This design was run with modified .lib files in place of the original ASAP7 PDK's. Gate delays, capacitances and power were changed (see the excerpt below), so these are not the results of the original ASAP7. The PDK's .lef, .gds and wire RC files are unchanged.

### src/rtl/ctrl_rv32i_pkg.sv
// ctrl_rv32i_pkg: RV32I opcodes, control-field encodings and the decoded control bundle
package ctrl_rv32i_pkg;

    localparam logic [6:0] OP_R      = 7'h33;
    localparam logic [6:0] OP_I      = 7'h13;
    localparam logic [6:0] OP_LOAD   = 7'h03;
    localparam logic [6:0] OP_STORE  = 7'h23;
    localparam logic [6:0] OP_BRANCH = 7'h63;
    localparam logic [6:0] OP_LUI    = 7'h37;
    localparam logic [6:0] OP_AUIPC  = 7'h17;
    localparam logic [6:0] OP_JAL    = 7'h6f;
    localparam logic [6:0] OP_JALR   = 7'h67;

    localparam logic [2:0] BT_ALWAYS = 3'b111;

    typedef enum logic [2:0] {IMM_I = 3'b000, IMM_S = 3'b001, IMM_B = 3'b010, IMM_U = 3'b011, IMM_J = 3'b100} imm_e;
    typedef enum logic [1:0] {ALU_ADD = 2'b00, ALU_LOGIC = 2'b01, ALU_SHIFT = 2'b10, ALU_SLT = 2'b11} alu_e;
    typedef enum logic [1:0] {GA_AND = 2'b00, GA_OR = 2'b01, GA_XOR = 2'b10} ga_e;
    typedef enum logic [1:0] {SH_SLL = 2'b00, SH_SRL = 2'b01, SH_SRA = 2'b11} sh_e;
    typedef enum logic [1:0] {RD_ALU = 2'b00, RD_LOAD = 2'b01, RD_PC4 = 2'b10, RD_IMM = 2'b11} rd_e;

    typedef struct packed {
        logic       alu1_src;
        logic       alu2_src;
        imm_e       imm_type;
        alu_e       alu_type;
        logic       ad_type;
        ga_e        ga_type;
        sh_e        sh_type;
        logic       sl_type;
        rd_e        rd_type;
        logic       rd_write;
        logic [2:0] load_type;
        logic       store;
        logic [1:0] store_type;
        logic       branch;
        logic [2:0] branch_type;
        logic       pc_type;
    } ctrl_t;

endpackage

### src/rtl/ctrl_unit_rv32i_if.sv
// ctrl_unit_rv32i_if: instruction fields in, decoded control fields out
//   master: instruction source (drives opcode/funct3/funct7, reads cu_*)
//   slave : control unit (reads instruction fields, drives cu_*)
//   cu_illegal exists only when CTRL_UNIT_ILLEGAL_EN is defined
interface ctrl_unit_rv32i_if;
    logic [6:0] opcode;
    logic [2:0] funct3;
    logic [6:0] funct7;
    logic       cu_ALU1src;
    logic       cu_ALU2src;
    logic [2:0] cu_immtype;
    logic [1:0] cu_ALUtype;
    logic       cu_adtype;
    logic [1:0] cu_gatype;
    logic [1:0] cu_shiftype;
    logic       cu_sltype;
    logic [1:0] cu_rdtype;
    logic       cu_rdwrite;
    logic [2:0] cu_loadtype;
    logic       cu_store;
    logic [1:0] cu_storetype;
    logic       cu_branch;
    logic [2:0] cu_branchtype;
    logic       cu_PCtype;
`ifdef CTRL_UNIT_ILLEGAL_EN
    logic       cu_illegal;
`endif

    modport master (
`ifdef CTRL_UNIT_ILLEGAL_EN
        input  cu_illegal,
`endif
        output opcode, funct3, funct7,
        input  cu_ALU1src, cu_ALU2src, cu_immtype, cu_ALUtype, cu_adtype, cu_gatype, cu_shiftype,
               cu_sltype, cu_rdtype, cu_rdwrite, cu_loadtype, cu_store, cu_storetype, cu_branch,
               cu_branchtype, cu_PCtype
    );

    modport slave (
`ifdef CTRL_UNIT_ILLEGAL_EN
        output cu_illegal,
`endif
        input  opcode, funct3, funct7,
        output cu_ALU1src, cu_ALU2src, cu_immtype, cu_ALUtype, cu_adtype, cu_gatype, cu_shiftype,
               cu_sltype, cu_rdtype, cu_rdwrite, cu_loadtype, cu_store, cu_storetype, cu_branch,
               cu_branchtype, cu_PCtype
    );
endinterface

### src/rtl/ctrl_decode_rv32i.sv
// ctrl_decode_rv32i: combinational RV32I decode of opcode/funct3/funct7 into a ctrl_t bundle
//   opcode, funct3 in; funct7[5] only (f7_5) unless CTRL_UNIT_ILLEGAL_EN, which takes the full
//   funct7 and adds the illegal output. Unknown opcodes and reserved funct3 decode to all zero.
module ctrl_decode_rv32i
    import ctrl_rv32i_pkg::*;
(
    input  logic [6:0] opcode,
    input  logic [2:0] funct3,
`ifdef CTRL_UNIT_ILLEGAL_EN
    input  logic [6:0] funct7,
    output logic       illegal,
`else
    input  logic       f7_5,
`endif
    output ctrl_t      c
);
`ifdef CTRL_UNIT_ILLEGAL_EN
    logic f7_5;
    logic f7_bad;
    assign f7_5 = funct7[5];
    // 0x20 is only meaningful for SUB/SRA (R) and SRAI (I); I-type non-shifts carry immediate bits there
    assign f7_bad = opcode == OP_R ? !(funct7 == 7'h00 || (funct7 == 7'h20 && funct3[1:0] == 2'b00 && !funct3[2]) || (funct7 == 7'h20 && funct3 == 3'b101))
                  : funct3 == 3'b001 ? funct7 != 7'h00
                  : funct3 == 3'b101 ? !(funct7 == 7'h00 || funct7 == 7'h20)
                  : 1'b0;
`endif
    always_comb begin
        c = '0;
`ifdef CTRL_UNIT_ILLEGAL_EN
        illegal = 1'b0;
`endif
        case (opcode)
            OP_R, OP_I: begin
                c.alu2_src = opcode == OP_I;
                c.rd_write = 1'b1;
                c.alu_type = funct3 == 3'b000 ? ALU_ADD : funct3[1:0] == 2'b01 ? ALU_SHIFT : funct3[2:1] == 2'b01 ? ALU_SLT : ALU_LOGIC;
                c.ad_type  = opcode == OP_R && funct3 == 3'b000 && f7_5;
                c.ga_type  = funct3 == 3'b100 ? GA_XOR : funct3 == 3'b110 ? GA_OR : GA_AND;
                c.sh_type  = funct3 == 3'b101 ? (f7_5 ? SH_SRA : SH_SRL) : SH_SLL;
                c.sl_type  = funct3 == 3'b011;
`ifdef CTRL_UNIT_ILLEGAL_EN
                illegal = f7_bad;
`endif
            end
            OP_LOAD: begin
                if (funct3 != 3'b011 && funct3[2:1] != 2'b11) begin
                    c.alu2_src  = 1'b1;
                    c.rd_type   = RD_LOAD;
                    c.rd_write  = 1'b1;
                    c.load_type = funct3;
                end
`ifdef CTRL_UNIT_ILLEGAL_EN
                else illegal = 1'b1;
`endif
            end
            OP_STORE: begin
                if (funct3 < 3'd3) begin
                    c.alu2_src   = 1'b1;
                    c.imm_type   = IMM_S;
                    c.store      = 1'b1;
                    c.store_type = funct3[1:0];
                end
`ifdef CTRL_UNIT_ILLEGAL_EN
                else illegal = 1'b1;
`endif
            end
            OP_BRANCH: begin
                if (funct3[2:1] != 2'b01) begin
                    c.alu1_src    = 1'b1;
                    c.alu2_src    = 1'b1;
                    c.imm_type    = IMM_B;
                    c.branch      = 1'b1;
                    c.pc_type     = 1'b1;
                    c.branch_type = {funct3[2] ^ funct3[0], funct3[1], funct3[0]};
                end
`ifdef CTRL_UNIT_ILLEGAL_EN
                else illegal = 1'b1;
`endif
            end
            OP_LUI: begin
                c.alu2_src = 1'b1;
                c.imm_type = IMM_U;
                c.rd_type  = RD_IMM;
                c.rd_write = 1'b1;
            end
            OP_AUIPC: begin
                c.alu1_src = 1'b1;
                c.alu2_src = 1'b1;
                c.imm_type = IMM_U;
                c.rd_write = 1'b1;
            end
            OP_JAL, OP_JALR: begin
                c.alu1_src    = opcode == OP_JAL;
                c.alu2_src    = 1'b1;
                c.imm_type    = opcode == OP_JAL ? IMM_J : IMM_I;
                c.rd_type     = RD_PC4;
                c.rd_write    = 1'b1;
                c.branch      = 1'b1;
                c.pc_type     = 1'b1;
                c.branch_type = BT_ALWAYS;
            end
            default: begin
`ifdef CTRL_UNIT_ILLEGAL_EN
                illegal = 1'b1;
`endif
            end
        endcase
    end
endmodule

### src/rtl/ctrl_unit_rv32i.sv
// ctrl_unit_rv32i: RV32I main control unit with registered outputs (1-cycle decode latency)
//   clk, rst : rising-edge clock, async active-high reset (all outputs 0 = NOP)
//   bus      : slave side of ctrl_unit_rv32i_if (instruction fields in, cu_* out)
//   CTRL_UNIT_ILLEGAL_EN adds the registered cu_illegal flag
module ctrl_unit_rv32i
    import ctrl_rv32i_pkg::*;
(
    input  logic                 clk,
    input  logic                 rst,
    ctrl_unit_rv32i_if.slave     bus
);
    ctrl_t d, q;
`ifdef CTRL_UNIT_ILLEGAL_EN
    logic ill_d;
    ctrl_decode_rv32i u_dec (.opcode(bus.opcode), .funct3(bus.funct3), .funct7(bus.funct7), .illegal(ill_d), .c(d));
    always_ff @(posedge clk or posedge rst)
        if (rst) bus.cu_illegal <= 1'b0;
        else bus.cu_illegal <= ill_d;
`else
    ctrl_decode_rv32i u_dec (.opcode(bus.opcode), .funct3(bus.funct3), .f7_5(bus.funct7[5]), .c(d));
`endif
    always_ff @(posedge clk or posedge rst)
        if (rst) q <= '0;
        else q <= d;
    assign bus.cu_ALU1src    = q.alu1_src;
    assign bus.cu_ALU2src    = q.alu2_src;
    assign bus.cu_immtype    = q.imm_type;
    assign bus.cu_ALUtype    = q.alu_type;
    assign bus.cu_adtype     = q.ad_type;
    assign bus.cu_gatype     = q.ga_type;
    assign bus.cu_shiftype   = q.sh_type;
    assign bus.cu_sltype     = q.sl_type;
    assign bus.cu_rdtype     = q.rd_type;
    assign bus.cu_rdwrite    = q.rd_write;
    assign bus.cu_loadtype   = q.load_type;
    assign bus.cu_store      = q.store;
    assign bus.cu_storetype  = q.store_type;
    assign bus.cu_branch     = q.branch;
    assign bus.cu_branchtype = q.branch_type;
    assign bus.cu_PCtype     = q.pc_type;
endmodule

### src/flat_wrapper.sv
// flat-port wrapper written by rule: the top's interface ports become plain ports
module ctrl_unit_rv32i_flat import ctrl_rv32i_pkg::*;
  (clk, rst, bus_opcode, bus_funct3, bus_funct7, bus_cu_ALU1src, bus_cu_ALU2src, bus_cu_immtype, bus_cu_ALUtype, bus_cu_adtype, bus_cu_gatype, bus_cu_shiftype, bus_cu_sltype, bus_cu_rdtype, bus_cu_rdwrite, bus_cu_loadtype, bus_cu_store, bus_cu_storetype, bus_cu_branch, bus_cu_branchtype, bus_cu_PCtype);
  ctrl_unit_rv32i_if bus_i ();
  input  logic clk;
  input  logic rst;
  input wire logic [$bits(bus_i.opcode)-1:0] bus_opcode;
  input wire logic [$bits(bus_i.funct3)-1:0] bus_funct3;
  input wire logic [$bits(bus_i.funct7)-1:0] bus_funct7;
  output wire logic [$bits(bus_i.cu_ALU1src)-1:0] bus_cu_ALU1src;
  output wire logic [$bits(bus_i.cu_ALU2src)-1:0] bus_cu_ALU2src;
  output wire logic [$bits(bus_i.cu_immtype)-1:0] bus_cu_immtype;
  output wire logic [$bits(bus_i.cu_ALUtype)-1:0] bus_cu_ALUtype;
  output wire logic [$bits(bus_i.cu_adtype)-1:0] bus_cu_adtype;
  output wire logic [$bits(bus_i.cu_gatype)-1:0] bus_cu_gatype;
  output wire logic [$bits(bus_i.cu_shiftype)-1:0] bus_cu_shiftype;
  output wire logic [$bits(bus_i.cu_sltype)-1:0] bus_cu_sltype;
  output wire logic [$bits(bus_i.cu_rdtype)-1:0] bus_cu_rdtype;
  output wire logic [$bits(bus_i.cu_rdwrite)-1:0] bus_cu_rdwrite;
  output wire logic [$bits(bus_i.cu_loadtype)-1:0] bus_cu_loadtype;
  output wire logic [$bits(bus_i.cu_store)-1:0] bus_cu_store;
  output wire logic [$bits(bus_i.cu_storetype)-1:0] bus_cu_storetype;
  output wire logic [$bits(bus_i.cu_branch)-1:0] bus_cu_branch;
  output wire logic [$bits(bus_i.cu_branchtype)-1:0] bus_cu_branchtype;
  output wire logic [$bits(bus_i.cu_PCtype)-1:0] bus_cu_PCtype;
  assign bus_i.opcode = bus_opcode;
  assign bus_i.funct3 = bus_funct3;
  assign bus_i.funct7 = bus_funct7;
  assign bus_cu_ALU1src = bus_i.cu_ALU1src;
  assign bus_cu_ALU2src = bus_i.cu_ALU2src;
  assign bus_cu_immtype = bus_i.cu_immtype;
  assign bus_cu_ALUtype = bus_i.cu_ALUtype;
  assign bus_cu_adtype = bus_i.cu_adtype;
  assign bus_cu_gatype = bus_i.cu_gatype;
  assign bus_cu_shiftype = bus_i.cu_shiftype;
  assign bus_cu_sltype = bus_i.cu_sltype;
  assign bus_cu_rdtype = bus_i.cu_rdtype;
  assign bus_cu_rdwrite = bus_i.cu_rdwrite;
  assign bus_cu_loadtype = bus_i.cu_loadtype;
  assign bus_cu_store = bus_i.cu_store;
  assign bus_cu_storetype = bus_i.cu_storetype;
  assign bus_cu_branch = bus_i.cu_branch;
  assign bus_cu_branchtype = bus_i.cu_branchtype;
  assign bus_cu_PCtype = bus_i.cu_PCtype;
  ctrl_unit_rv32i u_core (.clk(clk), .rst(rst), .bus(bus_i));
endmodule
### config.mk
export PLATFORM = asap7
export DESIGN_NAME = ctrl_unit_rv32i_flat
export DESIGN_NICKNAME = d
export VERILOG_FILES = /design/src/rtl/ctrl_rv32i_pkg.sv /design/src/rtl/ctrl_unit_rv32i_if.sv /design/src/rtl/ctrl_decode_rv32i.sv /design/src/rtl/ctrl_unit_rv32i.sv /design/src/flat_wrapper.sv
export SDC_FILE = /design/constraint.sdc
export NUM_CORES = 1
export LEC_CHECK = 0
export BUFFER_PORTS_ARGS = -buffer_cell BUFx3_ASAP7_75t_R
export CORE_MARGIN = 1
export CORE_UTILIZATION = 46
export CORNER = WC
export DETAILED_ROUTE_END_ITERATION = 16
export PLACE_DENSITY = 0.76
export SLEW_MARGIN = 0
export SYNTH_ARGS = -nofsm -noshare
export SYNTH_HDL_FRONTEND = slang
export SYNTH_HIERARCHICAL = 1
export SYNTH_MINIMUM_KEEP_SIZE = 0
export SYNTH_SLANG_ARGS = --single-unit
export WC_NLDM_LIB_FILES = /design/modified/asap7sc7p5t_AO_RVT_SS_nldm_211120.lib /design/modified/asap7sc7p5t_INVBUF_RVT_SS_nldm_220122.lib /design/modified/asap7sc7p5t_OA_RVT_SS_nldm_211120.lib /design/modified/asap7sc7p5t_SIMPLE_RVT_SS_nldm_211120.lib /design/modified/asap7sc7p5t_SEQ_RVT_SS_nldm_220123.lib
### constraint.sdc
# times in ps, capacitances in fF
create_clock -name clk -period 170 [get_ports clk]
set_input_delay 17 -clock clk [delete_from_list [all_inputs] [get_ports clk]]
set_output_delay 17 -clock clk [all_outputs]
set_load 1 [all_outputs]
### asap7_excerpts/config.mk
# Excerpt of asap7/config.mk
# A value set with ?= is a default, which the design's own settings replace.
export DONT_USE_CELLS          = *x1p*_ASAP7* *xp*_ASAP7*
export DONT_USE_CELLS          += SDF* ICG*
export IO_PLACER_H             ?= M4
export IO_PLACER_V             ?= M5
export MIN_ROUTING_LAYER       ?= M2
export MIN_CLK_ROUTING_LAYER   ?= M4
export MAX_ROUTING_LAYER       ?= M7
### asap7_excerpts/tech.lef
# Excerpt of asap7/lef/asap7_tech_1x_201209.lef
LAYER M1
  TYPE ROUTING ;
  DIRECTION VERTICAL ;
  PITCH 0.036 ;
  WIDTH 0.018 ;
END M1
LAYER M2
  TYPE ROUTING ;
  DIRECTION HORIZONTAL ;
  WIDTH 0.018 ;
  PITCH 0.045 0.036 ;
END M2
LAYER M3
  TYPE ROUTING ;
  DIRECTION VERTICAL ;
  PITCH 0.036 ;
  WIDTH 0.018 ;
END M3
LAYER M4
  TYPE ROUTING ;
  DIRECTION HORIZONTAL ;
  PITCH 0.048 ;
  WIDTH 0.024 ;
END M4
LAYER M5
  TYPE ROUTING ;
  DIRECTION VERTICAL ;
  PITCH 0.048 ;
  WIDTH 0.024 ;
END M5
LAYER M6
  TYPE ROUTING ;
  DIRECTION HORIZONTAL ;
  PITCH 0.064 ;
  WIDTH 0.032 ;
END M6
LAYER M7
  TYPE ROUTING ;
  DIRECTION VERTICAL ;
  PITCH 0.064 ;
  WIDTH 0.032 ;
  TYPE ROUTING ;
  DIRECTION VERTICAL ;
END M7
# Excerpt of asap7/lef/asap7sc7p5t_28_R_1x_220121a.lef
SITE asap7sc7p5t
  CLASS CORE ;
  SIZE 0.054 BY 0.270 ;
END asap7sc7p5t
### asap7_excerpts/setRC.tcl
# Excerpt of asap7/setRC.tcl
# Resistance in kohm and capacitance in fF, per um of wire. Final timing uses extracted values instead.
set_layer_rc -layer M2 -resistance 4.62311E-02 -capacitance 1.84542E-01
set_layer_rc -layer M3 -resistance 3.63251E-02 -capacitance 1.53955E-01
set_layer_rc -layer M4 -resistance 2.03083E-02 -capacitance 1.89434E-01
set_layer_rc -layer M5 -resistance 1.93005E-02 -capacitance 1.71593E-01
set_layer_rc -layer M6 -resistance 1.18619E-02 -capacitance 1.76146E-01
set_layer_rc -layer M7 -resistance 1.25311E-02 -capacitance 1.47030E-01
set_wire_rc -signal -resistance 3.23151E-02 -capacitance 1.73323E-01
set_wire_rc -clock -resistance 5.13971E-02 -capacitance 1.44549E-01
### asap7_excerpts/modified/cells.lib
/* modified .lib: these are not the original PDK's values */
/* Excerpt of the modified library that the flow read. Cells: for some kinds of gate, the type with
   the most instances after synthesis of run 1. Some cells of the worst setup path after synthesis
   of run 1 are included. Some of that path's arcs have their delay table, with only the index
   points near the path's slews and loads. Of an arc's conditions, only those that set its delay on
   the path are kept. The other tables are samples, cut to their first index points. All files have
   the units and conditions of the first. Everything else is left out. */
/* /design/modified/asap7sc7p5t_AO_RVT_SS_nldm_211120.lib (modified) */
library (asap7sc7p5t_AO_RVT_SS_nldm_211120) {
  delay_model : table_lookup;
  capacitive_load_unit (1,ff);
  leakage_power_unit : "1pW";
  time_unit : "1ps";
  voltage_unit : "1V";
  input_threshold_pct_fall : 50;
  input_threshold_pct_rise : 50;
  nom_voltage : 0.63;
  output_threshold_pct_fall : 50;
  output_threshold_pct_rise : 50;
  slew_lower_threshold_pct_fall : 10;
  slew_lower_threshold_pct_rise : 10;
  slew_upper_threshold_pct_fall : 90;
  slew_upper_threshold_pct_rise : 90;
  lu_table_template (delay_template_7x7_x1) {
    variable_1 : input_net_transition;
    variable_2 : total_output_net_capacitance;
  }
  cell (AO21x1_ASAP7_75t_R) {
    area : 0.08748;
    leakage_power () {
      value : 2106.15;
    }
    pin (Y) {
      direction : output;
      function : "(A1 * A2) + (B)";
      timing () {
        related_pin : "A1";
        timing_sense : positive_unate;
        timing_type : combinational;
        cell_rise (delay_template_7x7_x1) {
          index_1 ("5, 10, 20");
          index_2 ("0.72, 1.44, 2.88");
          values ( \
            "13.2464, 16.0652, 21.2584", \
            "13.9243, 16.7447, 21.9372", \
            "15.2353, 18.0374, 23.2316" \
          );
        }
      }
    }
    pin (A1) {
      direction : input;
      capacitance : 0.380734;
      rise_capacitance : 0.380734;
      fall_capacitance : 0.375224;
    }
    pin (A2) {
      direction : input;
      capacitance : 0.390906;
      rise_capacitance : 0.39073;
      fall_capacitance : 0.390906;
    }
    pin (B) {
      direction : input;
      capacitance : 0.391564;
      rise_capacitance : 0.388752;
      fall_capacitance : 0.391564;
    }
  }
}
/* /design/modified/asap7sc7p5t_INVBUF_RVT_SS_nldm_220122.lib (modified) */
library (asap7sc7p5t_INVBUF_RVT_SS_nldm_211120) {
  lu_table_template (delay_template_7x7_x1) {
    variable_1 : input_net_transition;
    variable_2 : total_output_net_capacitance;
  }
  power_lut_template (power_template_7x7_x1) {
    variable_1 : input_transition_time;
    variable_2 : total_output_net_capacitance;
  }
  cell (BUFx2_ASAP7_75t_R) {
    area : 0.0729;
    leakage_power () {
      value : 1904.76;
    }
    pin (Y) {
      direction : output;
      function : "A";
      internal_power () {
        related_pin : "A";
        rise_power (power_template_7x7_x1) {
          index_1 ("5, 10");
          index_2 ("1.44, 2.88");
          values ( \
            "0.172537, 0.180395", \
            "0.170152, 0.177747" \
          );
        }
      }
    }
    pin (A) {
      direction : input;
      capacitance : 0.45585;
      rise_capacitance : 0.45585;
      fall_capacitance : 0.455738;
    }
  }
  cell (BUFx6f_ASAP7_75t_R) {
    area : 0.1458;
    pin (Y) {
      direction : output;
      function : "A";
      timing () {
        related_pin : "A";
        timing_sense : positive_unate;
        timing_type : combinational;
        cell_fall (delay_template_7x7_x1) {
          index_1 ("5, 10, 20, 40");
          index_2 ("2.88, 5.76");
          values ( \
            "15.7012, 17.9671", \
            "16.9678, 19.1909", \
            "19.3015, 21.569", \
            "23.9115, 26.1945" \
          );
        }
      }
    }
    pin (A) {
      direction : input;
      capacitance : 1.00732;
      rise_capacitance : 1.00732;
      fall_capacitance : 1.00622;
    }
  }
  cell (INVx3_ASAP7_75t_R) {
    area : 0.0729;
    leakage_power () {
      value : 2863.98;
    }
    pin (Y) {
      direction : output;
      function : "!A";
      timing () {
        related_pin : "A";
        timing_sense : negative_unate;
        timing_type : combinational;
        cell_rise (delay_template_7x7_x1) {
          index_1 ("5, 10, 20");
          index_2 ("1.44, 2.88");
          values ( \
            "6.00311, 8.43228", \
            "7.31766, 9.72481", \
            "9.61598, 12.5391" \
          );
        }
      }
      internal_power () {
        related_pin : "A";
        rise_power (power_template_7x7_x1) {
          index_1 ("5, 10, 20");
          index_2 ("1.44, 2.88, 5.76");
          values ( \
            "0.307547, 0.315215, 0.317471", \
            "0.294053, 0.300486, 0.309715", \
            "0.285719, 0.293562, 0.292987" \
          );
        }
      }
    }
    pin (A) {
      direction : input;
      capacitance : 1.44511;
      rise_capacitance : 1.44511;
      fall_capacitance : 1.44302;
    }
  }
}
/* /design/modified/asap7sc7p5t_OA_RVT_SS_nldm_211120.lib (modified) */
library (asap7sc7p5t_OA_RVT_SS_nldm_211120) {
  lu_table_template (delay_template_7x7_x1) {
    variable_1 : input_net_transition;
    variable_2 : total_output_net_capacitance;
  }
  cell (OA211x2_ASAP7_75t_R) {
    area : 0.11664;
    pin (Y) {
      direction : output;
      function : "(A1 * B * C) + (A2 * B * C)";
      timing () {
        related_pin : "C";
        timing_sense : positive_unate;
        timing_type : combinational;
        when : "(A1 * A2 * B)";
        cell_fall (delay_template_7x7_x1) {
          index_1 ("10, 20");
          index_2 ("1.44, 2.88");
          values ( \
            "49.4936, 54.9587", \
            "52.4225, 57.8967" \
          );
        }
      }
    }
    pin (A1) {
      direction : input;
      capacitance : 0.334863;
      rise_capacitance : 0.33304;
      fall_capacitance : 0.334863;
    }
    pin (A2) {
      direction : input;
      capacitance : 0.356238;
      rise_capacitance : 0.356238;
      fall_capacitance : 0.355905;
    }
    pin (B) {
      direction : input;
      capacitance : 0.270057;
      rise_capacitance : 0.270057;
      fall_capacitance : 0.266352;
    }
    pin (C) {
      direction : input;
      capacitance : 0.277615;
      rise_capacitance : 0.277615;
      fall_capacitance : 0.272519;
    }
  }
  cell (OA21x2_ASAP7_75t_R) {
    area : 0.10206;
    leakage_power () {
      value : 2944.9;
    }
    pin (Y) {
      direction : output;
      function : "(A1 * B) + (A2 * B)";
    }
    pin (A1) {
      direction : input;
      capacitance : 0.379624;
      rise_capacitance : 0.376165;
      fall_capacitance : 0.379624;
    }
    pin (A2) {
      direction : input;
      capacitance : 0.401764;
      rise_capacitance : 0.401764;
      fall_capacitance : 0.401187;
    }
    pin (B) {
      direction : input;
      capacitance : 0.39339;
      rise_capacitance : 0.39339;
      fall_capacitance : 0.388905;
    }
  }
}
/* /design/modified/asap7sc7p5t_SIMPLE_RVT_SS_nldm_211120.lib (modified) */
library (asap7sc7p5t_SIMPLE_RVT_SS_nldm_211120) {
  lu_table_template (delay_template_7x7_x1) {
    variable_1 : input_net_transition;
    variable_2 : total_output_net_capacitance;
  }
  cell (AND2x2_ASAP7_75t_R) {
    area : 0.08748;
    leakage_power () {
      value : 3545.78;
    }
    pin (Y) {
      direction : output;
      function : "(A * B)";
      timing () {
        related_pin : "A";
        timing_sense : positive_unate;
        timing_type : combinational;
        cell_fall (delay_template_7x7_x1) {
          index_1 ("5, 10, 20");
          index_2 ("1.44, 2.88");
          values ( \
            "16.6615, 19.3126", \
            "17.562, 20.2166", \
            "19.546, 22.2069" \
          );
        }
      }
    }
    pin (A) {
      direction : input;
      capacitance : 0.443021;
      rise_capacitance : 0.443021;
      fall_capacitance : 0.432782;
    }
    pin (B) {
      direction : input;
      capacitance : 0.485484;
      rise_capacitance : 0.484989;
      fall_capacitance : 0.485484;
    }
  }
  cell (AND3x2_ASAP7_75t_R) {
    area : 0.10206;
    pin (Y) {
      direction : output;
      function : "(A * B * C)";
      timing () {
        related_pin : "A";
        timing_sense : positive_unate;
        timing_type : combinational;
        cell_fall (delay_template_7x7_x1) {
          index_1 ("5, 10, 20, 40");
          index_2 ("1.44, 2.88, 5.76");
          values ( \
            "13.5614, 16.0325, 20.3043", \
            "14.5424, 17.0084, 21.2884", \
            "16.5893, 19.0619, 23.3469", \
            "20.3778, 22.8644, 27.1871" \
          );
        }
      }
    }
    pin (A) {
      direction : input;
      capacitance : 0.542587;
      rise_capacitance : 0.542417;
      fall_capacitance : 0.542587;
    }
    pin (B) {
      direction : input;
      capacitance : 0.504387;
      rise_capacitance : 0.504387;
      fall_capacitance : 0.494963;
    }
    pin (C) {
      direction : input;
      capacitance : 0.5368;
      rise_capacitance : 0.5368;
      fall_capacitance : 0.526319;
    }
  }
  cell (NAND2x1_ASAP7_75t_R) {
    area : 0.08748;
    leakage_power () {
      value : 1448.26;
    }
    pin (Y) {
      direction : output;
      function : "(!A) + (!B)";
      timing () {
        related_pin : "A";
        timing_sense : negative_unate;
        timing_type : combinational;
        cell_rise (delay_template_7x7_x1) {
          index_1 ("5, 10, 20");
          index_2 ("0.72, 1.44");
          values ( \
            "15.5491, 20.4795", \
            "17.257, 22.2298", \
            "20.9319, 25.8744" \
          );
        }
      }
    }
    pin (A) {
      direction : input;
      capacitance : 0.647429;
      rise_capacitance : 0.647429;
      fall_capacitance : 0.624694;
    }
    pin (B) {
      direction : input;
      capacitance : 0.647111;
      rise_capacitance : 0.647046;
      fall_capacitance : 0.647111;
    }
  }
  cell (NOR2x1_ASAP7_75t_R) {
    area : 0.08748;
    leakage_power () {
      value : 1474.26;
    }
    pin (Y) {
      direction : output;
      function : "(!A * !B)";
      timing () {
        related_pin : "A";
        timing_sense : negative_unate;
        timing_type : combinational;
        cell_rise (delay_template_7x7_x1) {
          index_1 ("5, 10");
          index_2 ("0.72, 1.44");
          values ( \
            "13.5264, 18.037", \
            "15.1095, 19.6536" \
          );
        }
      }
    }
    pin (A) {
      direction : input;
      capacitance : 0.639339;
      rise_capacitance : 0.620903;
      fall_capacitance : 0.639339;
    }
    pin (B) {
      direction : input;
      capacitance : 0.649845;
      rise_capacitance : 0.649845;
      fall_capacitance : 0.648673;
    }
  }
  cell (OR2x4_ASAP7_75t_R) {
    area : 0.11664;
    leakage_power () {
      value : 3217.61;
    }
    pin (Y) {
      direction : output;
      function : "(A) + (B)";
    }
    pin (A) {
      direction : input;
      capacitance : 0.339091;
      rise_capacitance : 0.333468;
      fall_capacitance : 0.339091;
    }
    pin (B) {
      direction : input;
      capacitance : 0.350157;
      rise_capacitance : 0.350157;
      fall_capacitance : 0.349665;
    }
  }
  cell (OR4x1_ASAP7_75t_R) {
    area : 0.10206;
    pin (Y) {
      direction : output;
      function : "(A) + (B) + (C) + (D)";
      timing () {
        related_pin : "B";
        timing_sense : positive_unate;
        timing_type : combinational;
        cell_fall (delay_template_7x7_x1) {
          index_1 ("5, 10, 20");
          index_2 ("0.72, 1.44");
          values ( \
            "28.4044, 31.7446", \
            "28.8638, 32.2127", \
            "29.8104, 33.1623" \
          );
        }
      }
    }
    pin (A) {
      direction : input;
      capacitance : 0.398871;
      rise_capacitance : 0.398871;
      fall_capacitance : 0.396842;
    }
    pin (B) {
      direction : input;
      capacitance : 0.367114;
      rise_capacitance : 0.362506;
      fall_capacitance : 0.367114;
    }
    pin (C) {
      direction : input;
      capacitance : 0.364214;
      rise_capacitance : 0.358522;
      fall_capacitance : 0.364214;
    }
    pin (D) {
      direction : input;
      capacitance : 0.377961;
      rise_capacitance : 0.37101;
      fall_capacitance : 0.377961;
    }
  }
  cell (TIEHIx1_ASAP7_75t_R) {
    area : 0.04374;
    leakage_power () {
      value : 1.11723;
    }
    pin (H) {
      direction : output;
      function : "1";
    }
  }
}
/* /design/modified/asap7sc7p5t_SEQ_RVT_SS_nldm_220123.lib (modified) */
library (asap7sc7p5t_SEQ_RVT_SS_nldm_220123) {
  lu_table_template (delay_template_7x7) {
    variable_1 : input_net_transition;
    variable_2 : total_output_net_capacitance;
  }
  power_lut_template (passive_power_template_7x1) {
    variable_1 : input_transition_time;
  }
  cell (DFFASRHQNx1_ASAP7_75t_R) {
    area : 0.37908;
    leakage_power () {
      value : 5646.19;
    }
    pin (QN) {
      direction : output;
      function : "IQN";
      timing () {
        related_pin : "CLK";
        timing_sense : non_unate;
        timing_type : rising_edge;
        cell_rise (delay_template_7x7) {
          index_1 ("5, 10");
          index_2 ("0.72, 1.44");
          values ( \
            "65.6077, 72.6815", \
            "67.2102, 74.2968" \
          );
        }
      }
    }
    pin (CLK) {
      direction : input;
      capacitance : 0.303787;
      rise_capacitance : 0.303787;
      fall_capacitance : 0.303377;
      internal_power () {
        when : "(!D * !RESETN * !SETN * !QN)";
        rise_power (passive_power_template_7x1) {
          index_1 ("5, 10");
          values ( \
            "0.278071, 0.276012" \
          );
        }
      }
    }
    pin (D) {
      direction : input;
      capacitance : 0.369468;
      rise_capacitance : 0.369468;
      fall_capacitance : 0.365185;
    }
    pin (RESETN) {
      direction : input;
      capacitance : 0.492817;
      rise_capacitance : 0.492817;
      fall_capacitance : 0.490746;
    }
    pin (SETN) {
      direction : input;
      capacitance : 0.718487;
      rise_capacitance : 0.718487;
      fall_capacitance : 0.71813;
    }
    ff (IQN,IQNN) {
      clear : "!SETN";
      clocked_on : "CLK";
      next_state : "!D";
      preset : "!RESETN";
    }
  }
}
Results with the modified .lib:
Word-level counts from Yosys, hierarchy flattened --
Index checks and enable logic that the tools add are counted.
Word-level totals: register bits after elaboration 27, input port bits 19, output and inout port bits 27, logic and storage cells 68
Cells by class: $lt $le $gt $ge 1, eq/ne operators 18, mux-type cells 23, bitwise logic cells 1, reduce and logical (&&, ||, !) cells 9
Operators with widths (count):
- == test 7 x 6 -> 1 bit, second input constant | 3
- == test 7 bit, second input constant | 3
- 2-to-1 mux 5 bit | 3
- == test 7 x 5 -> 1 bit, second input constant | 2
- 2-to-1 mux 2 bit | 6
- 2-to-1 mux 3 bit | 4
- one-hot mux 3 bit (4 select lines) | 1
- one-hot mux 5 bit (2 select lines) | 1
- == test 3 bit, second input constant | 3
- 2-to-1 mux 8 bit | 1
- == test 7 x 2 -> 1 bit, second input constant | 1
- one-hot mux 2 bit (3 select lines) | 1
- OR reduction 2 bit | 3
- OR reduction 6 bit | 1
- one-hot mux 1 bit (5 select lines) | 1
- == test 2 x 1 -> 1 bit, second input constant | 2
- 2-to-1 mux 4 bit | 1
- OR reduction 4 bit | 1
- == test 3 x 2 -> 1 bit, second input constant | 1
- logical AND 1 bit | 3
- logical NOT 3 bit | 1
- < comparator 3 x 2 -> 1 bit, second input constant | 1
- != test 3 x 2 -> 1 bit, second input constant | 1
- one-hot mux 1 bit (3 select lines) | 1
- other kinds (5) | 6

Depth between registers and ports, before layout --
Gate-level depths: netlist of run 1.
depth in word-level cells 5, gate-level depth with buffers 6, mapped depth without buffers 4

Cells and area by module --
Netlist of run 1, hierarchy kept.
Modules (own cells, without submodules):
- ctrl_unit_rv32i | times used 1, cells each 56, area each 12.320 um2
- ctrl_decode_rv32i | times used 1, cells each 68, area each 6.196 um2

Least setup slack after synthesis of run 1 --
Ideal clock, no wire load.
path type input to register, start input port bus_opcode[1], end register u_core.q (netlist bit u_core/bus.cu_ALU2src), data arrival time 163.0 ps, path slack -1.5 ps, stages 6, cell sequence AND2x2 AND3x2 OA211x2 BUFx6f OR4x1 BUFx6f
RTL lines:
- from (decl) | line flat_wrapper.sv:7 | input wire logic [$bits(bus_i.opcode)-1:0] bus_opcode;
- to (signal assigned) | line ctrl_unit_rv32i.sv:23 | if (rst) q <= '0;
- to (signal assigned) | line ctrl_unit_rv32i.sv:24 | else q <= d;
- to (decl) | line ctrl_unit_rv32i.sv:12 | ctrl_t d, q;

Worst setup path in the final report of run 1 --
start register u_core.q (netlist bit u_core/bus.cu_storetype[1]), end output port bus_cu_storetype[1]
RTL lines:
- to (decl) | line flat_wrapper.sv:22 | output wire logic [$bits(bus_i.cu_storetype)-1:0] bus_cu_storetype;
No word-level cell between the ends.

Cells and area after synthesis of run 1, for the excerpt's cell types --
Instances and area:
- INVx3 | count 28, area 2.041 um2
- DFFASRHQNx1 | count 27, area 10.235 um2
- BUFx2 | count 12, area 0.875 um2
- AND2x2 | count 10, area 0.875 um2
- AO21x1 | count 8, area 0.700 um2
- NOR2x1 | count 3, area 0.262 um2
- BUFx6f | count 2, area 0.292 um2
- OA21x2 | count 2, area 0.204 um2
- OA211x2 | count 1, area 0.117 um2
- OR2x4 | count 1, area 0.117 um2
- AND3x2 | count 1, area 0.102 um2
- OR4x1 | count 1, area 0.102 um2
- NAND2x1 | count 1, area 0.087 um2
- TIEHIx1 | count 1, area 0.044 um2
- types not in the excerpt (11) | count 26, area 2.464 um2
- all cells | count 124, area 18.517 um2

Worst setup path after synthesis of run 1, arc by arc --
Ideal clock, no wire load.
Launch: path type input to register, input arrival 17.0 ps
Arcs:
- AND2x2 | arc A to Y, edges fall to fall, input slew 0.0 ps, output load 2.81 fF, arc delay 18.3 ps, arrival at the output 35.3 ps
- AND3x2 | arc A to Y, edges fall to fall, input slew 12.4 ps, output load 2.29 fF, arc delay 16.5 ps, arrival at the output 51.8 ps
- OA211x2 | arc C to Y, edges fall to fall, input slew 10.0 ps, output load 1.01 fF, arc delay 47.8 ps, arrival at the output 99.6 ps
- BUFx6f | arc A to Y, edges fall to fall, input slew 19.4 ps, output load 1.08 fF, arc delay 17.7 ps, arrival at the output 117.4 ps
- OR4x1 | arc B to Y, edges fall to fall, input slew 6.2 ps, output load 1.01 fF, arc delay 29.8 ps, arrival at the output 147.2 ps
- BUFx6f | arc A to Y, edges fall to fall, input slew 13.5 ps, output load 0.37 fF, arc delay 15.8 ps, arrival at the output 163.0 ps
At the end point: data arrival time 163.0 ps, data required time 161.5 ps, path slack -1.5 ps

Results with the modified .lib:
==> impl_metrics.json, run 1 <==
{
  "outcome": "finished with violations",
  "violations": "setup timing",
  "cp_slowest_cell": "DFFASRHQNx1",
  "via_per_inst": 4.81,
  "maxCapViolCount": 0,
  "port_buffers": 39,
  "cp_slowest_stage_delay_ps": 88,
  "area_delta_synth_final_pct": 44.1,
  "stdcell_count": 246,
  "grtUsagem2_pct": 10.9,
  "vias": 1184,
  "drive_gt1_share_pct": 57.0,
  "min_period_ps": 175,
  "async_flop_share_pct": 100,
  "critical-path-top-delay-family": "flip-flops",
  "path_buf_inv": 2,
  "core_area_um2": 39.2,
  "synth_cell_types": 25,
  "p_leak_uw": 0.512,
  "syn_area_per_cell_um2": 0.149,
  "dr.pass1.iters": 2,
  "clk_pin_slew_ps": 33,
  "cts_tree": "done",
  "whs_ps": 2.61,
  "synth_seq_area_share_pct": 55.3,
  "fmax_mhz": 5720,
  "die_y_um": 8.34,
  "grt_usage_pct": 5.51,
  "finalSetupTns_ps": -77.1,
  "gr-usage-m3_pct": 11.4,
  "m4_usage_pct": 2.06,
  "layout.nets": 220,
  "p_per_area_nw_per_um2": 7460,
  "cp-start-kind": "flip-flop",
  "cts_buffers": 3,
  "setup_ws_ps": -4.83,
  "dp_hpwl_um": 227,
  "cp.required_ps": 153,
  "rows": 23,
  "die_w_um": 8.34,
  "crit_type": "flip-flop to output port",
  "htreeDepth": 1,
  "synth_warnings": 34,
  "synth_ff_type": "DFFASRHQNx1",
  "cts_root_buf": "BUFx2",
  "cts_buffer_depth": 2,
  "fin_crit_sh_pct": 103,
  "grt_pass1_vias": 1125,
  "netlist_area_um2": 18.5,
  "grt_overflow": 0,
  "routed_wl_um": 284,
  "vdd_drop_max_mv": 3.36,
  "grt_start_max_net_pins": 28,
  "endpoint_kind": "output port",
  "initial_core_util_pct": 47.2,
  "ant_nets": 0,
  "synth.area.top_cells": "DFFASRHQNx1 (55%), INVx3 (11%), AND2x2 (4.7%)",
  "path_cells": "INVx3 > BUFx6f",
  "place_ws_ps": 4.10,
  "synth-seq-cells": 27,
  "cp_max_fo": 1,
  "gp_congestion": 0.490,
  "drt_iter0_drc": 24,
  "drc_errors": 0,
  "tightest_slew_ps": 66.3,
  "yosysTopAreaCellShare_pct": 55.3,
  "hp-class": "input port to flip-flop",
  "cp_data_arrival_time_ps": 158,
  "slew_headroom_pct": 79.3,
  "grt-busiest-layer": "M3",
  "setup_viol": 27,
  "report.final.slew_viol_count": 0,
  "synth_area_leader_cell": "DFFASRHQNx1",
  "dp.cells": 224,
  "die-area_um2": 69.6,
  "wl_per_cell_um": 1.15,
  "rsz0062_at_grt": "true",
  "syn-instance-count": 124,
  "ios": 46,
  "cts_sinks": 27,
  "grt_pass1_wl_um": 486,
  "finalHoldViolCount": 0,
  "diodes": 0
}
final cells by class:
class	count	area, um2
Clock buffer	4	0.292
Fill cell	204	12.6
Inverter	33	2.26
Multi-Input combinational cell	48	4.72
Sequential cell	27	10.2
Tap cell	46	1.34
Tie cell	27	1.18
Timing Repair Buffer	61	6.65
cell usage in the layout, fill, tap and decap left out, types with 5 or more instances in the layout:
master       synthesis  final
BUFx2               12     22
BUFx3                1     16
DFFASRHQNx1         27     27
BUFx6f               2     27
AND3x1               6      6
TIEHIx1              1     27
INVx3               28     28
AND2x2              10     10
INVx1                5      5
AO21x1               8      8
per-stage QoR:
step                      util, %  power [uW]  area (um2)
after CTS                    67.8         200        26.6
after detailed placement     59.9         141        23.5
after global placement       59.9         141        23.5
final                        68.0         199        26.7
after global routing         68.0         206        26.7
after floorplan                 -         129        19.7
cell families (layout without fill, tap and decap cells):
family | count (synthesis) | after routing | share of synthesized area, %
AO/OA/AOI/OAI | 13 | 13 | 6.93
buffers and inverters | 48 | 98 | 19.0
flip-flops | 27 | 27 | 55.3
AND/OR/NAND/NOR | 35 | 35 | 18.6
other | 1 | 27 | 0.236
state kept, by name (all words and copies together), names as in the netlist, 2 cells and up:
register	cells
u_core/bus.cu_branchtype	3
u_core/bus.cu_ALUtype	2
u_core/bus.cu_loadtype	3
u_core/bus.cu_rdtype	2
u_core/bus.cu_storetype	2
u_core/bus.cu_gatype	2
u_core/bus.cu_shiftype	2
u_core/bus.cu_immtype	3
where the power goes:
group | internal [uW] | switching [uW] | leakage, uW
Clock | 23.7 | 30.1 | 0.00381
Combinational | 20.9 | 15.3 | 0.439
Sequential | 108 | 0.807 | 0.0688
final timing paths:
path	startpoint	to	depth (start not counted)
max in group asynchronous	rst	u_core/bus.cu_rdtype[1]$_DFF_PP0_	4
min in group asynchronous	rst	u_core/bus.cu_sltype$_DFF_PP0_	4
min	bus_opcode[6]	u_core/bus.cu_branchtype[1]$_DFF_PP0_	3
max	u_core/bus.cu_storetype[1]$_DFF_PP0_	bus_cu_storetype[1]	2
Yosys cell counts (2+ instances only):
cell         number
OA21x2            2
NOR2x2            2
BUFx6f            2
DFFASRHQNx1      27
AND4x2            3
AND2x2           10
AND4x1            2
INVx3            28
INVx1             5
AND3x1            6
AO21x1            8
NOR2x1            3
BUFx2            12
AND5x1            3
layer usage:
metal	up-vias	wire length, um
M1	492	-
M2	602	97
M3	70	145
M4	20	30
M5	0	11
M6	0	0
M7	-	0
what timing repair did:
action | CTS | global route
setup buffers | 0 | 0
hold buffers | 17 | 1
endpoints found under the hold margin | 45 | 1
gates resized for setup | 27 | 0
setup endpoints to repair | 27 | 27
(Power assumes the default switching activity.)
==> run 2, diff against run 1 <==
--- a/config.mk
+++ b/config.mk
@@ -7,10 +7,10 @@
 export LEC_CHECK = 0
 export BUFFER_PORTS_ARGS = -buffer_cell BUFx3_ASAP7_75t_R
 export CORE_MARGIN = 1
-export CORE_UTILIZATION = 46
+export CORE_UTILIZATION = 50
 export CORNER = WC
 export DETAILED_ROUTE_END_ITERATION = 16
-export PLACE_DENSITY = 0.76
+export PLACE_DENSITY = 0.79
 export SLEW_MARGIN = 0
 export SYNTH_ARGS = -nofsm -noshare
 export SYNTH_HDL_FRONTEND = slang
==> constraint.sdc (replaced) <==
# times in ps, capacitances in fF
create_clock -name clk -period 165 [get_ports clk]
set_input_delay 16.5 -clock clk [delete_from_list [all_inputs] [get_ports clk]]
set_output_delay 16.5 -clock clk [all_outputs]
set_load 1 [all_outputs]
Results with the modified .lib:
==> run 2 against run 1 <==
Against the previous run: clock power increased by 16%; core utilization increased by 7.3 points; critical path type unchanged; non-clock buffer count increased by 3; sequential share of layout area decreased by 0.54 points; critical path depth unchanged; sequential power about the same; worst hold slack improved by 5.1 ps; final cell count increased by 0.41%; clock-buffer cell count unchanged; global-route usage increased by 0.59 points; the flow still finishes with violations (setup timing).
==> impl_metrics.json, run 2 (synthesis results as in run 1) <==
{
  "die-area_um2": 65.4,
  "path_buf_inv": 2,
  "rows": 22,
  "grt_pass1_wl_um": 519,
  "crit_type": "flip-flop to output port",
  "p_int_uw": 163,
  "maxUsedRoutingLayer": "M5",
  "rsz0062_at_grt": "true",
  "cp-start-kind": "flip-flop",
  "endpoint_kind": "output port",
  "port_buffers": 39,
  "min_period_ps": 176,
  "dp_hpwl_um": 240,
  "die_w_um": 8.09,
  "fmax_mhz": 5680,
  "initial_core_util_pct": 51.5,
  "maxCapViolCount": 0,
  "power_frac_comb_pct": 18.7,
  "cts_root_buf": "BUFx2",
  "post-cts-setup-buffers": 0,
  "p_switching_uw": 50.5,
  "startpoint": "u_core/bus.cu_storetype[0]$_DFF_PP0_",
  "crit_end": "bus_cu_storetype[0]",
  "grt_pass1_vias": 1208,
  "cp_max_fo": 1,
  "grt_overflow": 0,
  "dr.pass1.iters": 2,
  "finalSetupTns_ps": -240,
  "cts_tree": "done",
  "wl_m4_um": 27,
  "via_per_inst": 5.01,
  "hp-class": "input port to asynchronous set/reset pin",
  "cp.depth": 2,
  "ios": 46,
  "grt_usage_pct": 6.10,
  "core_area_um2": 35.9,
  "m2Wirelength_um": 90,
  "drt_iter0_drc": 33,
  "finalHoldViolCount": 0,
  "outcome": "finished with violations",
  "gp_congestion": 0.465,
  "cp_slowest_cell": "DFFASRHQNx1",
  "report.final.slew_viol_count": 0,
  "seqPwrFrac_pct": 52.2,
  "vdd_drop_max_mv": 3.20,
  "cp_slowest_stage_delay_ps": 88,
  "cts_sinks": 27,
  "p_leak_uw": 0.521,
  "htreeDepth": 1,
  "setup_viol": 27,
  "layout_common_cells": "INVx3 (28), BUFx6f (27), DFFASRHQNx1 (27), TIEHIx1 (27), BUFx2 (23)",
  "cts_buffers": 3,
  "violations": "setup timing",
  "wl_m3_um": 167,
  "routed_wl_um": 301,
  "clk_pin_slew_ps": 36,
  "grt_start_max_net_pins": 28,
  "vias": 1238,
  "drive_gt1_share_pct": 57.6,
  "power.share.switching_pct": 23.6,
  "layout.nets": 223,
  "slew_headroom_pct": 79.0,
  "setup_ws_ps": -10.9,
  "ant_nets": 0,
  "die_y_um": 8.09,
  "tightest_slew_ps": 67.2,
  "path_cells": "INVx3 > BUFx6f",
  "clockPowerShare_pct": 29.1,
  "drc_errors": 0,
  "post-route-cell-area_um2": 27.1,
  "cp.required_ps": 149,
  "area_delta_synth_final_pct": 46.1,
  "post_dp_cell_area_um2": 23.7,
  "critical-path-top-delay-family": "flip-flops",
  "fin_crit_sh_pct": 107,
  "diodes": 0,
  "wl_per_cell_um": 1.22,
  "cp_data_arrival_time_ps": 159,
  "mostFrequentLayoutCell": "INVx3",
  "p_per_area_nw_per_um2": 7920,
  "cts_buffer_depth": 2
}
==> run 2: changes by cell type in the layout (fill, tap and decap cells not counted), sizes merged <==
cell and change:
BUF +3
==> run 2: worst min-delay path, stage by stage <==
cell   delay, ps
BUFx2         15
BUFx3         15
BUFx2         18
INVx3         26
==> run 2: what timing repair did <==
item | 4_1_cts | 5_1_grt
resized for setup | 27 | 0
endpoints found under the hold margin | 45 | 5
hold buffers | 17 | 3
endpoints found under the setup margin | 27 | 27
==> run 2: final cells by class <==
type | count | area, um2
flip-flops and latches | 27 | 10.2
fillers | 182 | 8.86
repair buffers | 64 | 6.88
multi-input cells | 48 | 4.88
inverters | 33 | 2.26
well taps | 44 | 1.28
tie cells | 27 | 1.18
clock buffers | 4 | 0.335
==> run 2: stage by stage <==
| step | total power [uW] | utilization [%] | worst slack, ps | hold slack (ps) | cells |
|---|---|---|---|---|---|
| after floorplan | 133 | - | -2.41 | 6.72 | 150 |
| after global placement | 146 | 65.9 | 1.37 | 27.1 | 223 |
| after detailed placement | 147 | 65.9 | -2.10 | 27.5 | 223 |
| after CTS | 213 | 74.7 | -11.7 | 1.21 | 244 |
| after global routing | 221 | 75.3 | -20.0 | 5.77 | 247 |
| final | 214 | 75.3 | -10.9 | 7.69 | 247 |
==> run 2: worst min-delay path by stage <==
stage,start,slack [ps],depth (start not counted),end
2_1_floorplan,rst,7,1,u_core/bus.cu_ALU1src$_DFF_PP0_
6_report,rst,8,4,u_core/bus.cu_shiftype[1]$_DFF_PP0_
4_1_cts,bus_opcode[6],1,3,u_core/bus.cu_branchtype[1]$_DFF_PP0_
3_5_place_dp,bus_funct7[5],27,2,u_core/bus.cu_adtype$_DFF_PP0_
3_3_place_gp,bus_funct7[5],27,2,u_core/bus.cu_adtype$_DFF_PP0_
5_1_grt,bus_funct3[1],6,4,u_core/bus.cu_gatype[1]$_DFF_PP0_
==> run 2: metal layers <==
metal  track usage, %  vias up
M2               10.9      644
M3               13.4       72
M1                  -      498
M4               2.39       24
M5               3.04        0
M6                  0        0
M7                  0        -
==> run 2: power groups by stage <==
stage / logic, uW / clock network [uW] / registers (uW)
after floorplan: 18.0 / 0 / 115
after global placement: 30.9 / 0 / 115
after detailed placement: 31.5 / 0 / 115
after CTS: 38.4 / 62.4 / 112
after global routing: 41.9 / 67.3 / 112
final: 40.0 / 62.5 / 112
==> run 3, diff against run 2 <==
--- a/config.mk
+++ b/config.mk
@@ -11,10 +11,12 @@
 export CORNER = WC
 export DETAILED_ROUTE_END_ITERATION = 16
 export PLACE_DENSITY = 0.79
+export RECOVER_POWER = 50
 export SLEW_MARGIN = 0
 export SYNTH_ARGS = -nofsm -noshare
 export SYNTH_HDL_FRONTEND = slang
 export SYNTH_HIERARCHICAL = 1
 export SYNTH_MINIMUM_KEEP_SIZE = 0
 export SYNTH_SLANG_ARGS = --single-unit
+export TNS_END_PERCENT = 5
 export WC_NLDM_LIB_FILES = /design/modified/asap7sc7p5t_AO_RVT_SS_nldm_211120.lib /design/modified/asap7sc7p5t_INVBUF_RVT_SS_nldm_220122.lib /design/modified/asap7sc7p5t_OA_RVT_SS_nldm_211120.lib /design/modified/asap7sc7p5t_SIMPLE_RVT_SS_nldm_211120.lib /design/modified/asap7sc7p5t_SEQ_RVT_SS_nldm_220123.lib
Results with the modified .lib:
==> run 3 against run 2 <==
Against the previous run: the flow still finishes with violations (setup timing); cell area fell by 0.16%; power down 0.17%; wire length unchanged; clock power barely moved; core utilization decreased by 0.12 points; die area did not move; setup slack unchanged; combinational power barely moved.
==> impl_metrics.json, run 3 (synthesis results as in run 1) <==
{
  "grt_pass1_vias": 1208,
  "cp_max_fo": 1,
  "p_leak_uw": 0.520,
  "clockPowerShare_pct": 29.2,
  "p_int_uw": 163,
  "cp-start-kind": "flip-flop",
  "path_buf_inv": 2,
  "core_area_um2": 35.9,
  "cp_slowest_stage_delay_ps": 88,
  "finalSetupTns_ps": -240,
  "clk_pin_slew_ps": 36,
  "startpoint": "u_core/bus.cu_storetype[0]$_DFF_PP0_",
  "violations": "setup timing",
  "die-area_um2": 65.4,
  "dr.pass1.iters": 2,
  "vdd_drop_max_mv": 3.20,
  "outcome": "finished with violations",
  "p_switching_uw": 50.4,
  "gp_congestion": 0.465,
  "routed_wl_um": 301,
  "vias": 1238,
  "post-cts-setup-buffers": 0,
  "tightest_slew_ps": 190,
  "report.final.slew_viol_count": 0,
  "fin_crit_sh_pct": 107,
  "cp_data_arrival_time_ps": 159,
  "setup_viol": 27,
  "die_w_um": 8.09,
  "finalHoldViolCount": 0,
  "cts_root_buf": "BUFx2",
  "min-delay-start": "bus_funct3[1]",
  "endpoint_kind": "output port",
  "dp_hpwl_um": 240,
  "cts_buffer_depth": 2,
  "critical-path-top-delay-family": "flip-flops",
  "die_y_um": 8.09,
  "min_period_ps": 176,
  "p_per_area_nw_per_um2": 7920,
  "drive_gt1_share_pct": 57.1,
  "grt_start_max_net_pins": 28,
  "port_buffers": 39,
  "power_frac_comb_pct": 18.5,
  "cts_tree": "done",
  "ant_nets": 0,
  "crit_type": "flip-flop to output port",
  "area_delta_synth_final_pct": 45.9,
  "drc_errors": 0,
  "cts_buffers": 3,
  "via_per_inst": 5.01,
  "slew_headroom_pct": 40.6,
  "rsz0062_at_grt": "true",
  "diodes": 0,
  "whs_ps": 8.11,
  "power.share.switching_pct": 23.5,
  "fmax_mhz": 5680,
  "grt_overflow": 0,
  "ios": 46,
  "layout_common_cells": "BUFx6f (27), INVx3 (27), DFFASRHQNx1 (27), TIEHIx1 (27), BUFx2 (24)",
  "initial_core_util_pct": 51.5,
  "cp.required_ps": 149,
  "htreeDepth": 1,
  "drt_iter0_drc": 33,
  "post_dp_cell_area_um2": 23.7,
  "maxCapViolCount": 0,
  "nFillCells": 184,
  "post-route-cell-area_um2": 27.0,
  "cts_sinks": 27,
  "seqPwrFrac_pct": 52.3,
  "wl_per_cell_um": 1.22,
  "grt_usage_pct": 6.10,
  "grt_pass1_wl_um": 519,
  "hp-class": "input port to flip-flop",
  "place_ws_ps": -2.10,
  "layout.nets": 223,
  "cp_slowest_cell": "DFFASRHQNx1",
  "setup_ws_ps": -10.9,
  "rows": 22,
  "path_cells": "INVx3 > BUFx6f"
}
## run 3: power by group through the flow
| stage | logic, uW | clock network, uW | registers [uW] |
|---|---|---|---|
| after floorplan | 18.0 | 0 | 115 |
| after global placement | 30.9 | 0 | 115 |
| after detailed placement | 31.5 | 0 | 115 |
| after CTS | 38.4 | 62.4 | 112 |
| after global routing | 41.6 | 67.3 | 112 |
| final | 39.7 | 62.5 | 112 |
## run 3: layout make-up
class	count	area (um2)	share of cell area (%)
clock buffers	4	0.335	1.24
inverters	33	2.23	8.26
multi-input cells	48	4.88	18.1
flip-flops and latches	27	10.2	37.9
well taps	44	1.28	4.75
tie cells	27	1.18	4.37
repair buffers	64	6.87	25.4
## run 3: per-stage QoR
| step | util, % | instances | total power, uW |
|---|---|---|---|
| floorplan | - | 150 | 133 |
| finish | 75.2 | 247 | 214 |
| global placement | 65.9 | 223 | 146 |
| CTS | 74.7 | 244 | 213 |
| global route | 75.2 | 247 | 221 |
| detailed placement | 65.9 | 223 | 147 |
## run 3: path summary, 6_finish.rpt
path,to,cells after the start,slack (ps)
max,bus_cu_storetype[0],2,-11
min,u_core/bus.cu_gatype[1]$_DFF_PP0_,4,8
max in group asynchronous,u_core/bus.cu_ALU1src$_DFF_PP0_,4,81
min in group asynchronous,u_core/bus.cu_shiftype[1]$_DFF_PP0_,4,44
## run 3: timing repair
action | in CTS | in global routing
hold buffers | 17 | 3
resized for setup | 27 | 0
setup endpoints to repair | 27 | 27
endpoints found under the hold margin | 45 | 5
pin swaps | 0 | 0
## run 3: per-layer routing
layer | up-vias | wire length (um) | track usage (%) | part of all wire (%)
M1 | 498 | - | - | -
M2 | 644 | 90 | 10.9 | 30
M3 | 72 | 167 | 13.4 | 55
M4 | 24 | 27 | 2.39 | 9.0
M5 | 0 | 15 | 3.04 | 5.0
M6 | 0 | 0 | 0 | 0
M7 | - | 0 | 0 | 0
